**src/rtl/freq_to_dig_pkg.sv**
```systemverilog
// ----------------------------------------------------------------------------
// freq_to_dig_pkg
//   Shared types and helpers for the multi-channel frequency-to-digital
//   converter (freq_to_dig_mc) and its per-channel counter slice.
//
//   state_t  : measurement sequencer states.
//   gate_w() : width of the gate-window counter for a given window length.
//              This is a function rather than a fixed localparam so that each
//              instance can size its counter from its own GATE_CYCLES.
// ----------------------------------------------------------------------------
package freq_to_dig_pkg;

  typedef enum logic [1:0] {
    IDLE = 2'd0,
    ARM  = 2'd1,
    GATE = 2'd2
  } state_t;

  // $clog2(GATE_CYCLES); GATE_CYCLES >= 2 keeps this at 1 bit or more.
  function automatic int gate_w(input int gate_cycles);
    return (gate_cycles > 1) ? $clog2(gate_cycles) : 1;
  endfunction

endpackage

```
**src/rtl/freq_to_dig_mc_chan.sv**
```systemverilog
// ----------------------------------------------------------------------------
// ftd_chan_counter
//   One measurement channel: synchroniser, rising-edge detector, saturating
//   edge counter with a sticky saturation flag, and the result register that
//   holds the last completed measurement.
//
// Ports
//   clk     in   1   reference clock (F_REF)
//   rst_n   in   1   asynchronous active-low reset
//   f_in    in   1   measured input, asynchronous to clk
//   clr     in   1   hold the counter and saturation flag at zero
//   en      in   1   count synchronised rising edges this cycle
//   latch   in   1   terminal gate cycle: capture count (including this
//                    cycle's edge) and saturation flag into the result
//   reload  in   1   terminal gate cycle in continuous mode: restart the
//                    counter at zero for the window beginning next cycle
//   count   out  W   latched count of the last completed window
//   ovf     out  1   an edge was dropped by saturation in that window
// ----------------------------------------------------------------------------
module ftd_chan_counter #(
  parameter int W           = 12,
  parameter int SYNC_STAGES = 2
) (
  input  logic         clk,
  input  logic         rst_n,
  input  logic         f_in,
  input  logic         clr,
  input  logic         en,
  input  logic         latch,
  input  logic         reload,
  output logic [W-1:0] count,
  output logic         ovf
);

  localparam logic [W-1:0] CNT_MAX = '1;

  logic [SYNC_STAGES-1:0] sync;
  logic                   s_q;
  logic                   rise;
  logic [W-1:0]           cnt;
  logic                   sat;
  logic [W-1:0]           cnt_next;
  logic                   lost;

  // Synchroniser and edge detector run in every state so that the edge
  // history is already settled when a window opens.
  always_ff @(posedge clk or negedge rst_n) begin
    if (!rst_n) begin
      sync <= '0;
      s_q  <= 1'b0;
    end else begin
      sync <= {sync[SYNC_STAGES-2:0], f_in};
      s_q  <= sync[SYNC_STAGES-1];
    end
  end

  assign rise = sync[SYNC_STAGES-1] & ~s_q;

  // Saturating add of the 1-bit edge; an edge arriving at the ceiling is
  // the event that marks the window as saturated.
  always_comb begin
    cnt_next = cnt;
    lost     = 1'b0;
    if (rise) begin
      if (cnt == CNT_MAX) begin
        lost = 1'b1;
      end else begin
        cnt_next = cnt + W'(1);
      end
    end
  end

  always_ff @(posedge clk or negedge rst_n) begin
    if (!rst_n) begin
      cnt <= '0;
      sat <= 1'b0;
    end else if (clr) begin
      cnt <= '0;
      sat <= 1'b0;
    end else if (en) begin
      if (reload) begin
        // The terminal edge goes to the result below; the next window
        // starts clean so nothing is counted twice.
        cnt <= '0;
        sat <= 1'b0;
      end else begin
        cnt <= cnt_next;
        sat <= sat | lost;
      end
    end
  end

  always_ff @(posedge clk or negedge rst_n) begin
    if (!rst_n) begin
      count <= '0;
      ovf   <= 1'b0;
    end else if (latch) begin
      count <= cnt_next;
      ovf   <= sat | lost;
    end
  end

endmodule

```
**src/rtl/freq_to_dig_mc.sv**
```systemverilog
// ----------------------------------------------------------------------------
// freq_to_dig_mc
//   Multi-channel frequency-to-digital converter. Counts rising edges of NCH
//   asynchronous inputs over a window of GATE_CYCLES reference cycles and
//   reports one saturating count per channel. Single-shot or continuous
//   (back-to-back windows with no dead time).
//
// Ports
//   F_REF  in   1      reference clock, all state on its rising edge
//   rst_n  in   1      asynchronous active-low reset
//   f_in   in   NCH    measured inputs, asynchronous to F_REF
//   start  in   1      rising edge while idle starts a measurement
//   cont   in   1      continuous mode, sampled in each terminal gate cycle
//   out_d  out  NCH*W  latched counts, channel i at [i*W +: W]
//   ovf    out  NCH    per-channel saturation flag of the latched window
//   done   out  1      one-cycle pulse when out_d/ovf update
//   busy   out  1      high while arming or gating
// ----------------------------------------------------------------------------
module freq_to_dig_mc
  import freq_to_dig_pkg::*;
#(
  parameter int NCH         = 4,
  parameter int W           = 12,
  parameter int GATE_CYCLES = 4096,
  parameter int SYNC_STAGES = 2
) (
  input  logic             F_REF,
  input  logic             rst_n,
  input  logic [NCH-1:0]   f_in,
  input  logic             start,
  input  logic             cont,
  output logic [NCH*W-1:0] out_d,
  output logic [NCH-1:0]   ovf,
  output logic             done,
  output logic             busy
);

  localparam int            GW        = gate_w(GATE_CYCLES);
  localparam logic [GW-1:0] GATE_LAST = GW'(GATE_CYCLES - 1);

  state_t        state;
  logic [GW-1:0] gate_cnt;
  logic          start_q;
  logic          terminal;
  logic          ch_clr;
  logic          ch_en;
  logic          ch_latch;
  logic          ch_reload;

  assign terminal  = (state == GATE) && (gate_cnt == GATE_LAST);
  assign ch_clr    = (state != GATE);
  assign ch_en     = (state == GATE);
  assign ch_latch  = terminal;
  assign ch_reload = terminal & cont;

  // Sequencer. done and busy are registered so they line up with the
  // result registers in the channel slices.
  always_ff @(posedge F_REF or negedge rst_n) begin
    if (!rst_n) begin
      state    <= IDLE;
      gate_cnt <= '0;
      start_q  <= 1'b0;
      done     <= 1'b0;
      busy     <= 1'b0;
    end else begin
      start_q <= start;
      done    <= 1'b0;
      case (state)
        IDLE: begin
          if (start & ~start_q) begin
            state <= ARM;
            busy  <= 1'b1;
          end
        end
        ARM: begin
          gate_cnt <= '0;
          state    <= GATE;
        end
        GATE: begin
          if (terminal) begin
            done     <= 1'b1;
            gate_cnt <= '0;
            if (!cont) begin
              state <= IDLE;
              busy  <= 1'b0;
            end
          end else begin
            gate_cnt <= gate_cnt + GW'(1);
          end
        end
        default: begin
          state <= IDLE;
          busy  <= 1'b0;
        end
      endcase
    end
  end

  for (genvar i = 0; i < NCH; i++) begin : g_chan
    ftd_chan_counter #(
      .W           (W),
      .SYNC_STAGES (SYNC_STAGES)
    ) u_chan (
      .clk    (F_REF),
      .rst_n  (rst_n),
      .f_in   (f_in[i]),
      .clr    (ch_clr),
      .en     (ch_en),
      .latch  (ch_latch),
      .reload (ch_reload),
      .count  (out_d[i*W +: W]),
      .ovf    (ovf[i])
    );
  end

endmodule

```
**config.mk**
```make
export PLATFORM = asap7
export DESIGN_NAME = freq_to_dig_mc
export DESIGN_NICKNAME = d
export VERILOG_FILES = /design/src/rtl/freq_to_dig_pkg.sv /design/src/rtl/freq_to_dig_mc_chan.sv /design/src/rtl/freq_to_dig_mc.sv
export SDC_FILE = /design/constraint.sdc
export NUM_CORES = 1
export LEC_CHECK = 0
export BUFFER_PORTS_ARGS = -buffer_cell BUFx4_ASAP7_75t_R
export CAP_MARGIN = 30
export CORE_ASPECT_RATIO = 0.8
export CORE_MARGIN = 2
export CORE_UTILIZATION = 45
export CORNER = TC
export DETAILED_ROUTE_END_ITERATION = 6
export SLEW_MARGIN = 20
export SYNTH_ARGS = -nofsm -noshare
export SYNTH_HDL_FRONTEND = slang
export SYNTH_SLANG_ARGS = --single-unit
```
**constraint.sdc**
```tcl
# times in ps, capacitances in fF
create_clock -name F_REF -period 920 [get_ports F_REF]
set_clock_uncertainty 5 [all_clocks]
set_input_delay 46 -clock F_REF [delete_from_list [all_inputs] [get_ports F_REF]]
set_output_delay 46 -clock F_REF [all_outputs]
set_load 1 [all_outputs]
```
==> results of run 1 <==
==> cell type report <==
type | count | area [sq um] | share of cell area [%]
Sequential cell | 133 | 50.4 | 41.8
Multi-Input combinational cell | 385 | 43.6 | 36.1
Timing Repair Buffer | 85 | 8.53 | 7.07
Tie cell | 133 | 5.82 | 4.82
Clock buffer | 23 | 4.30 | 3.57
Inverter | 97 | 4.29 | 3.56
Tap cell | 98 | 2.86 | 2.37
Clock inverter | 9 | 0.802 | 0.665
==> per-stage QoR <==
| step | cell area, sq um | power (mW) | worst slack (ps) | utilization (%) | hold slack [ps] |
|---|---|---|---|---|---|
| 6_report | 121 | 0.356 | 463 | 54.6 | 14.8 |
| 5_1_grt | 121 | 0.369 | 449 | 54.6 | 9.79 |
| 4_1_cts | 120 | 0.357 | 467 | 54.2 | 1.59 |
| 3_5_place_dp | 114 | 0.183 | 474 | 51.4 | 42.0 |
| 3_3_place_gp | 114 | 0.182 | 480 | 51.4 | 41.7 |
| 2_1_floorplan | 107 | 0.177 | 591 | - | 19.8 |
==> worst max-delay path, stage by stage, from the launching register on <==
cell and delay (ps):
DFFASRHQNx1_ASAP7_75t_R 86, OR5x1_ASAP7_75t_R 81, OR4x1_ASAP7_75t_R 46, BUFx3_ASAP7_75t_R 59, OA21x2_ASAP7_75t_R 104, AND2x2_ASAP7_75t_R 51
==> flip-flops by register name, summed over array words and instances, names as in the netlist <==
signal / flops
g_chan.u_chan.s_q: 4
g_chan.u_chan.sat: 4
g_chan.u_chan.ovf: 4
busy: 1
done: 1
start_q: 1
g_chan.u_chan.sync: 8
g_chan.u_chan.count: 48
gate_cnt: 12
state: 2
g_chan.u_chan.cnt: 48
==> worst max-delay path by stage <==
| stage | start | endpoint | slack [ps] |
|---|---|---|---|
| finish | gate_cnt[0] | g_chan[0].u_chan.cnt[3] | 463 |
| global route | gate_cnt[0] | g_chan[0].u_chan.cnt[3] | 449 |
| CTS | gate_cnt[0] | g_chan[0].u_chan.cnt[3] | 467 |
| detailed placement | gate_cnt[0] | g_chan[0].u_chan.cnt[3] | 474 |
| global placement | gate_cnt[0] | g_chan[0].u_chan.cnt[3] | 480 |
| floorplan | gate_cnt[0] | g_chan[1].u_chan.count[2] | 591 |
==> report_power, final <==
group          internal, mW  switching [mW]
Clock                0.0999          0.0728
Sequential            0.109          0.0125
Combinational        0.0179          0.0437
Total                 0.227           0.129
==> cells by family (layout without fill, tap and decap cells) <==
kind of cell,count (synthesis),count (layout)
simple gates,205,205
other cells,1,133
flops,133,133
xor+xnor,4,4
compound gates,176,176
buf+inv,136,214
==> what timing repair did <==
item | CTS | global route
hold endpoints to repair | 6 | 30
hold buffers | 15 | 3
gates resized for setup | 0 | 0
endpoints found under the setup margin | 0 | 0
==> routing by layer <==
metal  part of all wire [%]  up-vias
M2                       39     3923
M4                      8.9       57
M7                        0        -
M6                        0        0
M5                      2.4        0
M3                       49      435
M1                        -     2537
==> cell usage after synthesis, drive strengths merged (2+ instances only) <==
cell type	n	share of area [%]
XOR2	4	0.63
NOR2	24	2.1
INV	97	4.2
AO22	2	0.26
BUF	39	3.0
DFFASRHQN	133	50
AOI211	2	0.35
OA22	2	0.29
OR4	36	3.6
AND2	15	1.3
NAND2	20	1.7
AO21	17	1.5
OR5	15	1.7
OAI21	32	3.7
AOI22	2	0.29
AND3	34	2.9
OR2	19	1.7
OA21	61	6.1
AND4	2	0.20
AO31	34	7.8
OR3	36	3.1
OA211	6	0.69
AOI21	8	0.92
AO32	7	0.81
NOR3	3	0.47
==> results_dict.tcl, run 1 <==
set metrics [dict create \
    status "completed" \
    synth_compound_area_share_pct 23.3 \
    grt_pass1_vias 6381 \
    synth_area_sq_um 101 \
    clk-insertion-delay-late_ps 85 \
    synth_area_per_cell_sq_um 0.155 \
    clock-root-buffer "BUFx4_ASAP7_75t_R" \
    slew_headroom_pct 44.5 \
    fp.dieH_um 17.4 \
    hp-start "f_in[1]" \
    area.growth.synth_to_final_pct 18.9 \
    hold_violations 0 \
    fin_tns_setup_ps 0 \
    finish.cell_count_without_fillers 963 \
    fin_crit_sh_pct 49.7 \
    r2r_end "g_chan[0].u_chan.cnt[3]" \
    worst_setup_hold_path_clk_slew_ps 18 \
    finish.net_count 860 \
    maxClockFrequency_mhz 2190 \
    r2r_slack_ps 463 \
    timing.final.crit_period_ps 457 \
    clkSinkCount 133 \
    drt_first_iter_violations 236 \
    post-route-drc-count 0 \
    timing.reg2reg.worst_path_depth 5 \
    number_of_buffers_created_by_cts 17 \
    floorplan.die_area_sq_um 362 \
    vdd_drop_max_mv 1.55 \
    number_of_vias_after_detailed_routing 6952 \
    leakage_nw 91.4 \
    setup_violations 0 \
    total_instance_count_after_detailed_placement 911 \
    ys_seq_area_share_pct 49.7 \
    worst_setup_path_end_kind "register" \
    gr-total-overflow 0 \
    cts.htree.levels 4 \
    fillCellCount 1103 \
    postSynth.topFlopCell "DFFASRHQNx1_ASAP7_75t_R" \
    syn_inst 655 \
    synth.yosys.warnings 1 \
    drt_first_pass_iters 4 \
    synth-adder-area-share_pct 0 \
    synth_simple_gate_area_share_pct 19.0 \
    die_x_um 20.8 \
    worstPathArrival_ps 528 \
    tritoncts_clock_tree "built" \
    synth_async_sr_flop_share_pct 100 \
    largest_net_degree_at_the_start_of_global_routing 94 \
    routedWlPerCell_um 2.14 \
    worst_ep_required_time_ps 991 \
    power_density_nw_per_um2 2960 \
    final_cell_mix "DFFASRHQNx1_ASAP7_75t_R (133), TIEHIx1_ASAP7_75t_R (133), INVx1_ASAP7_75t_R (96)" \
    groute.layer.m2.usage_pct 16.0 \
    initial_core_util_pct 45.9 \
    hold_depth 4 \
    post-dp-hpwl_um 1350 \
    timing.hold.worst_endpoint "g_chan[1].u_chan.sync[0]" \
    grt.total_usage_pct 6.90 \
    wirelength_m2_um 811 \
    port_buffers 61 \
    fp.coreArea_sq_um 221 \
    gp_congestion 0.573 \
    setup.worst_path.start_class "register" \
    diodes 0 \
    dominant_combinational_cell_family_by_area_after_synthesis "compound AO/OA/AOI/OAI gates" \
    gr-max-usage-layer "M2" \
    maxCapViolations 0 \
    setup_repair_after_global_routing_missed_its_margin "no" \
    placementRows 49 \
    slew_viol_final 0 \
    tightest_slew_ps 178 \
    clockBufferDepth 2 \
    total_length_of_routed_wires_um 2060 \
    synth.distinct_cells 35 \
    ioPinCount 62 \
    cts_setup_buffers 0 \
    via_per_inst 7.22 \
    post_route_cells_drive_above_1_share_pct 30.2 \
    ys_ff_latch 133 \
    critPathMaxFanout 49 \
    ant_nets 0 \
    hold_path.class "input port to register" \
    synth_xor_xnor_area_share_pct 0.633 \
    grt_use_m4_pct 2.22 \
    m3RoutedLength_um 1010 \
    groute.layer.m3.usage_pct 13.7 \
    global_route_wire_length_before_repair_um 3260 \
    r2r-start "gate_cnt[0]" \
    critPathKind "register to register" \
    m4WireLength_um 183 \
]
(Power assumes the default switching activity.)
==> inputs of run 2 (changes only) <==
clock period = 440 ps   (was 920 ps; I/O delays follow)
==> results_dict.tcl, run 2 (synthesized netlist as in run 1, its figures left out) <==
set metrics [dict create \
    clock-root-buffer "BUFx4_ASAP7_75t_R" \
    area.growth.synth_to_final_pct 19.5 \
    global_route_wire_length_before_repair_um 3290 \
    ant_nets 0 \
    hold_slack_ps 6.67 \
    critPathKind "register to register" \
    final.setup.worst_slack_ps 68.9 \
    r2r_slack_ps 69 \
    final_core_utilization_pct 54.9 \
    gr-total-overflow 0 \
    crit_path_cell_trace "OR5x1 -> BUFx3 -> OR3x1 -> OR2x6 -> INVx4 -> AO32x1" \
    cp_top_family "simple AND/OR/NAND/NOR gates" \
    fp.dieH_um 17.4 \
    setup_violations 0 \
    maxClockFrequency_mhz 2690 \
    hold_path.class "input port to register" \
    diodes 0 \
    critPathMaxFanout 18 \
    power.share.combinational_pct 18.8 \
    die_x_um 20.8 \
    leakage_nw 92.2 \
    slew_viol_final 0 \
    dpl-instance-area_sq_um 114 \
    fillCellCount 1109 \
    routedWlPerCell_um 2.15 \
    maxCapViolations 0 \
    worst_setup_path_end_kind "register" \
    dp_worst_setup_slack_ps 73.1 \
    grt.total_usage_pct 7.02 \
    fp.coreArea_sq_um 221 \
    internal_power_uw 475 \
    setup_repair_after_global_routing_missed_its_margin "no" \
    post-route-drc-count 0 \
    fin_crit_sh_pct 84.3 \
    clockBufferDepth 2 \
    via_per_inst 7.24 \
    post_route_cells_drive_above_1_share_pct 31.1 \
    port_buffers 61 \
    ioPinCount 62 \
    timing.critical_path.slowest_cell_delay_ps 85 \
    largest_net_degree_at_the_start_of_global_routing 73 \
    gp_congestion 0.559 \
    sw_frac_of_total_pct 36.3 \
    final_area_sq_um 121 \
    initial_core_util_pct 45.9 \
    worst_setup_hold_path_clk_slew_ps 18 \
    number_of_vias_after_detailed_routing 7052 \
    timing.final.crit_period_ps 371 \
    placementRows 49 \
    seqPwrFrac_pct 33.3 \
    post-dp-hpwl_um 1410 \
    finish.net_count 871 \
    floorplan.die_area_sq_um 362 \
    pwr-share-clk_pct 47.9 \
    cts_setup_buffers 0 \
    hold_violations 0 \
    number_of_buffers_created_by_cts 17 \
    switchingPower_uw 271 \
    grt_pass1_vias 6356 \
    setup.worst_path.start_class "register" \
    tightest_slew_ps 185 \
    clkSinkCount 133 \
    drt_first_pass_iters 4 \
    worst_ep_required_time_ps 498 \
    vdd_drop_max_mv 3.56 \
    final_cell_mix "DFFASRHQNx1_ASAP7_75t_R (133), TIEHIx1_ASAP7_75t_R (133), INVx1_ASAP7_75t_R (96)" \
    status "completed" \
    drt_first_iter_violations 210 \
    critical_path.slowest_cell "DFFASRHQNx1_ASAP7_75t_R" \
    timing.critical_path.buf_inv 2 \
    clk-insertion-delay-late_ps 86 \
    cts.htree.levels 4 \
    total_length_of_routed_wires_um 2090 \
    slew_headroom_pct 42.3 \
    power_density_nw_per_um2 6150 \
    fin_tns_setup_ps 0 \
    worstPathArrival_ps 429 \
    tritoncts_clock_tree "built" \
    biggestRegsByFlops "g_chan.u_chan.cnt x48, g_chan.u_chan.count x48, gate_cnt x12" \
]
## run 2: cell type report
class	count	area [sq um]	share of cell area, %
sequential	133	50.4	41.6
multi-input combinational	385	43.6	36.0
timing repair buffer	96	9.14	7.55
tie	133	5.82	4.80
inverter	97	4.29	3.54
clock buffer	22	4.20	3.47
tap	98	2.86	2.36
clock inverter	10	0.846	0.698
## run 2: power groups by stage
stage	Clock [mW]	Sequential, mW	Combinational, mW
6_report	0.357	0.248	0.140
5_1_grt	0.374	0.249	0.148
3_5_place_dp	0	0.253	0.135
4_1_cts	0.361	0.248	0.140
2_1_floorplan	0	0.246	0.123
3_3_place_gp	0	0.252	0.134
## run 2: path summary, 6_finish.rpt
check,startpoint,end,cells past startpoint
min in group asynchronous,rst_n,g_chan[3].u_chan.cnt[2],5
hold / removal,f_in[0],g_chan[0].u_chan.sync[0],5
hold reg to reg,g_chan[1].u_chan.sync[0],g_chan[1].u_chan.sync[1],1
max in group asynchronous,rst_n,g_chan[2].u_chan.cnt[11],5
setup / recovery,gate_cnt[0],g_chan[1].u_chan.count[9],6
setup reg to reg,gate_cnt[0],g_chan[1].u_chan.count[9],6
## run 2: tightest hold or removal path, stage by stage
cell               delay, ps
BUFx2_ASAP7_75t_R         15
BUFx2_ASAP7_75t_R         17
BUFx2_ASAP7_75t_R         17
BUFx4_ASAP7_75t_R         24
BUFx2_ASAP7_75t_R         18
## run 2: metrics by stage
step / power [mW] / std cells
5_1_grt: 0.771 / 974
4_1_cts: 0.749 / 973
3_5_place_dp: 0.388 / 917
6_report: 0.745 / 974
2_1_floorplan: 0.369 / 787
3_3_place_gp: 0.386 / 917
## run 2: layer usage
metal	wire length [um]	vias to the layer above	part of all wire (%)	track usage, %
M1	-	2559	-	-
M2	845	4036	40	16.4
M3	1010	403	48	13.9
M4	196	54	9.4	2.62
M5	39	0	1.9	1.42
M6	0	0	0	0
M7	0	-	0	0
## run 2: what timing repair did
item / 4_1_cts / 5_1_grt
hold endpoints to repair: 80 / 5
endpoints found under the setup margin: 0 / 0
hold buffers: 24 / 1
==> inputs of run 3 (changes only) <==
clock period = 380 ps   (was 440 ps; I/O delays follow)
==> results_dict.tcl, run 3 (synthesized netlist as in run 1, its figures left out) <==
set metrics [dict create \
    status "completed" \
    timing.critical_path.slowest_cell_delay_ps 85 \
    global_route_wire_length_before_repair_um 3370 \
    clk-insertion-delay-late_ps 84 \
    setup_violations 0 \
    diodes 0 \
    worst_ep_required_time_ps 448 \
    slew_headroom_pct 55.2 \
    sw_frac_of_total_pct 33.4 \
    tritoncts_clock_tree "built" \
    gr-total-overflow 0 \
    total_length_of_routed_wires_um 2120 \
    tightest_slew_ps 143 \
    seqCellArea_sq_um 50.4 \
    leakage_nw 94.0 \
    maxCapViolations 0 \
    total_power_uw 910 \
    hold_violations 0 \
    die_x_um 20.8 \
    setup.worst_path.start_class "register" \
    initial_core_util_pct 45.9 \
    r2r-start "gate_cnt[0]" \
    cts.htree.levels 4 \
    ioPinCount 62 \
    power_density_nw_per_um2 7450 \
    clockBufferDepth 2 \
    area.growth.synth_to_final_pct 20.6 \
    pwr-share-clk_pct 49.5 \
    switchingPower_uw 304 \
    grt_pass1_vias 6445 \
    drt_first_pass_iters 4 \
    holdBufCountCts 25 \
    worstPathArrival_ps 413 \
    ant_nets 0 \
    cp_top_family "simple AND/OR/NAND/NOR gates" \
    number_of_buffers_created_by_cts 17 \
    fp.coreArea_sq_um 221 \
    maxClockFrequency_mhz 2900 \
    hold_path.class "input port to register" \
    clkSinkCount 133 \
    internal_power_uw 606 \
    via_per_inst 7.27 \
    placementRows 49 \
    routedWlPerCell_um 2.16 \
    clock-root-buffer "BUFx4_ASAP7_75t_R" \
    largest_net_degree_at_the_start_of_global_routing 73 \
    fp.dieH_um 17.4 \
    timing.critical_path.buf_inv 1 \
    hold_slack_ps 6.91 \
    critPathKind "register to register" \
    grt.total_usage_pct 7.14 \
    vdd_drop_max_mv 3.90 \
    floorplan.die_area_sq_um 362 \
    critical_path.slowest_cell "DFFASRHQNx1_ASAP7_75t_R" \
    fin_tns_setup_ps 0 \
    slew_viol_final 0 \
    final_cell_mix "DFFASRHQNx1_ASAP7_75t_R (133), TIEHIx1_ASAP7_75t_R (133), INVx1_ASAP7_75t_R (96)" \
    worst_setup_hold_path_clk_slew_ps 15 \
    finish.net_count 878 \
    crit_path_start "gate_cnt[0]" \
    post-route-drc-count 0 \
    power.share.combinational_pct 19.2 \
    critPathMaxFanout 24 \
    hp-start "f_in[0]" \
    seqPwrFrac_pct 31.4 \
    port_buffers 61 \
    timing.final.crit_period_ps 345 \
    post_route_cells_drive_above_1_share_pct 31.6 \
    multiInputGateArea_sq_um 43.6 \
    setup_repair_after_global_routing_missed_its_margin "no" \
    fin_crit_sh_pct 90.8 \
    cts_setup_buffers 0 \
    number_of_vias_after_detailed_routing 7130 \
    fillCellCount 1159 \
    post-dp-hpwl_um 1470 \
    gp_congestion 0.572 \
    biggestRegsByFlops "g_chan.u_chan.cnt x48, g_chan.u_chan.count x48, gate_cnt x12" \
    worst_setup_path_end_kind "register" \
    drt_first_iter_violations 214 \
    crit_path_cell_trace "OR5x1 -> OR4x1 -> BUFx3 -> OAI21x1 -> NOR2x1" \
]
-- run 3: cell types whose count changed in the layout (fill, tap and decap cells not counted), sizes merged --
| cell | before | now |
|---|---|---|
| BUF | 118 | 131 |
| INV | 107 | 101 |
-- run 3: worst paths after layout --
check                                            endpoint  slack, ps  depth (start not counted)
worst min-delay path             g_chan[0].u_chan.sync[0]          7                          5
worst min register to register   g_chan[3].u_chan.sync[1]         42                          1
max in group asynchronous       g_chan[3].u_chan.count[3]        301                          5
worst max register to register       g_chan[0].u_chan.sat         35                          5
min in group asynchronous       g_chan[1].u_chan.count[6]          8                          5
worst max-delay path                 g_chan[0].u_chan.sat         35                          5
-- run 3: worst min-delay path: cells and delay by family --
kind	cells	cell delay, ps
buf+inv	5	91
-- run 3: layout make-up --
class	count	area share (%)
Inverter	97	3.51
Timing Repair Buffer	103	7.98
Tie cell	133	4.76
Tap cell	98	2.34
Multi-Input combinational cell	385	35.6
Clock inverter	4	0.250
Clock buffer	28	4.30
Sequential cell	133	41.2
-- run 3: per-stage QoR --
| step | utilization (%) | std cells | worst slack, ps | instance area, sq um |
|---|---|---|---|---|
| after global placement | 52.0 | 924 | 46.6 | 115 |
| after CTS | 55.4 | 981 | 34.1 | 122 |
| after global routing | 55.4 | 981 | 22.0 | 122 |
| final | 55.4 | 981 | 35.0 | 122 |
| after floorplan | - | 787 | 50.9 | 107 |
| after detailed placement | 52.0 | 924 | 38.9 | 115 |
-- run 3: metal layers --
metal | part of all wire (%) | wire [um] | track usage, % | vias to the layer above
M1 | - | - | - | 2573
M2 | 40 | 845 | 16.7 | 4113
M3 | 49 | 1040 | 14.2 | 389
M4 | 8.5 | 179 | 2.37 | 55
M5 | 2.3 | 48 | 1.54 | 0
M6 | 0 | 0 | 0 | 0
M7 | 0 | 0 | 0 | -
-- run 3: power by group through the flow --
| stage | logic (mW) | clock network (mW) | registers [mW] |
|---|---|---|---|
| CTS | 0.175 | 0.455 | 0.285 |
| global placement | 0.168 | 0 | 0.290 |
| floorplan | 0.143 | 0 | 0.285 |
| finish | 0.175 | 0.450 | 0.286 |
| detailed placement | 0.170 | 0 | 0.291 |
| global route | 0.185 | 0.468 | 0.286 |
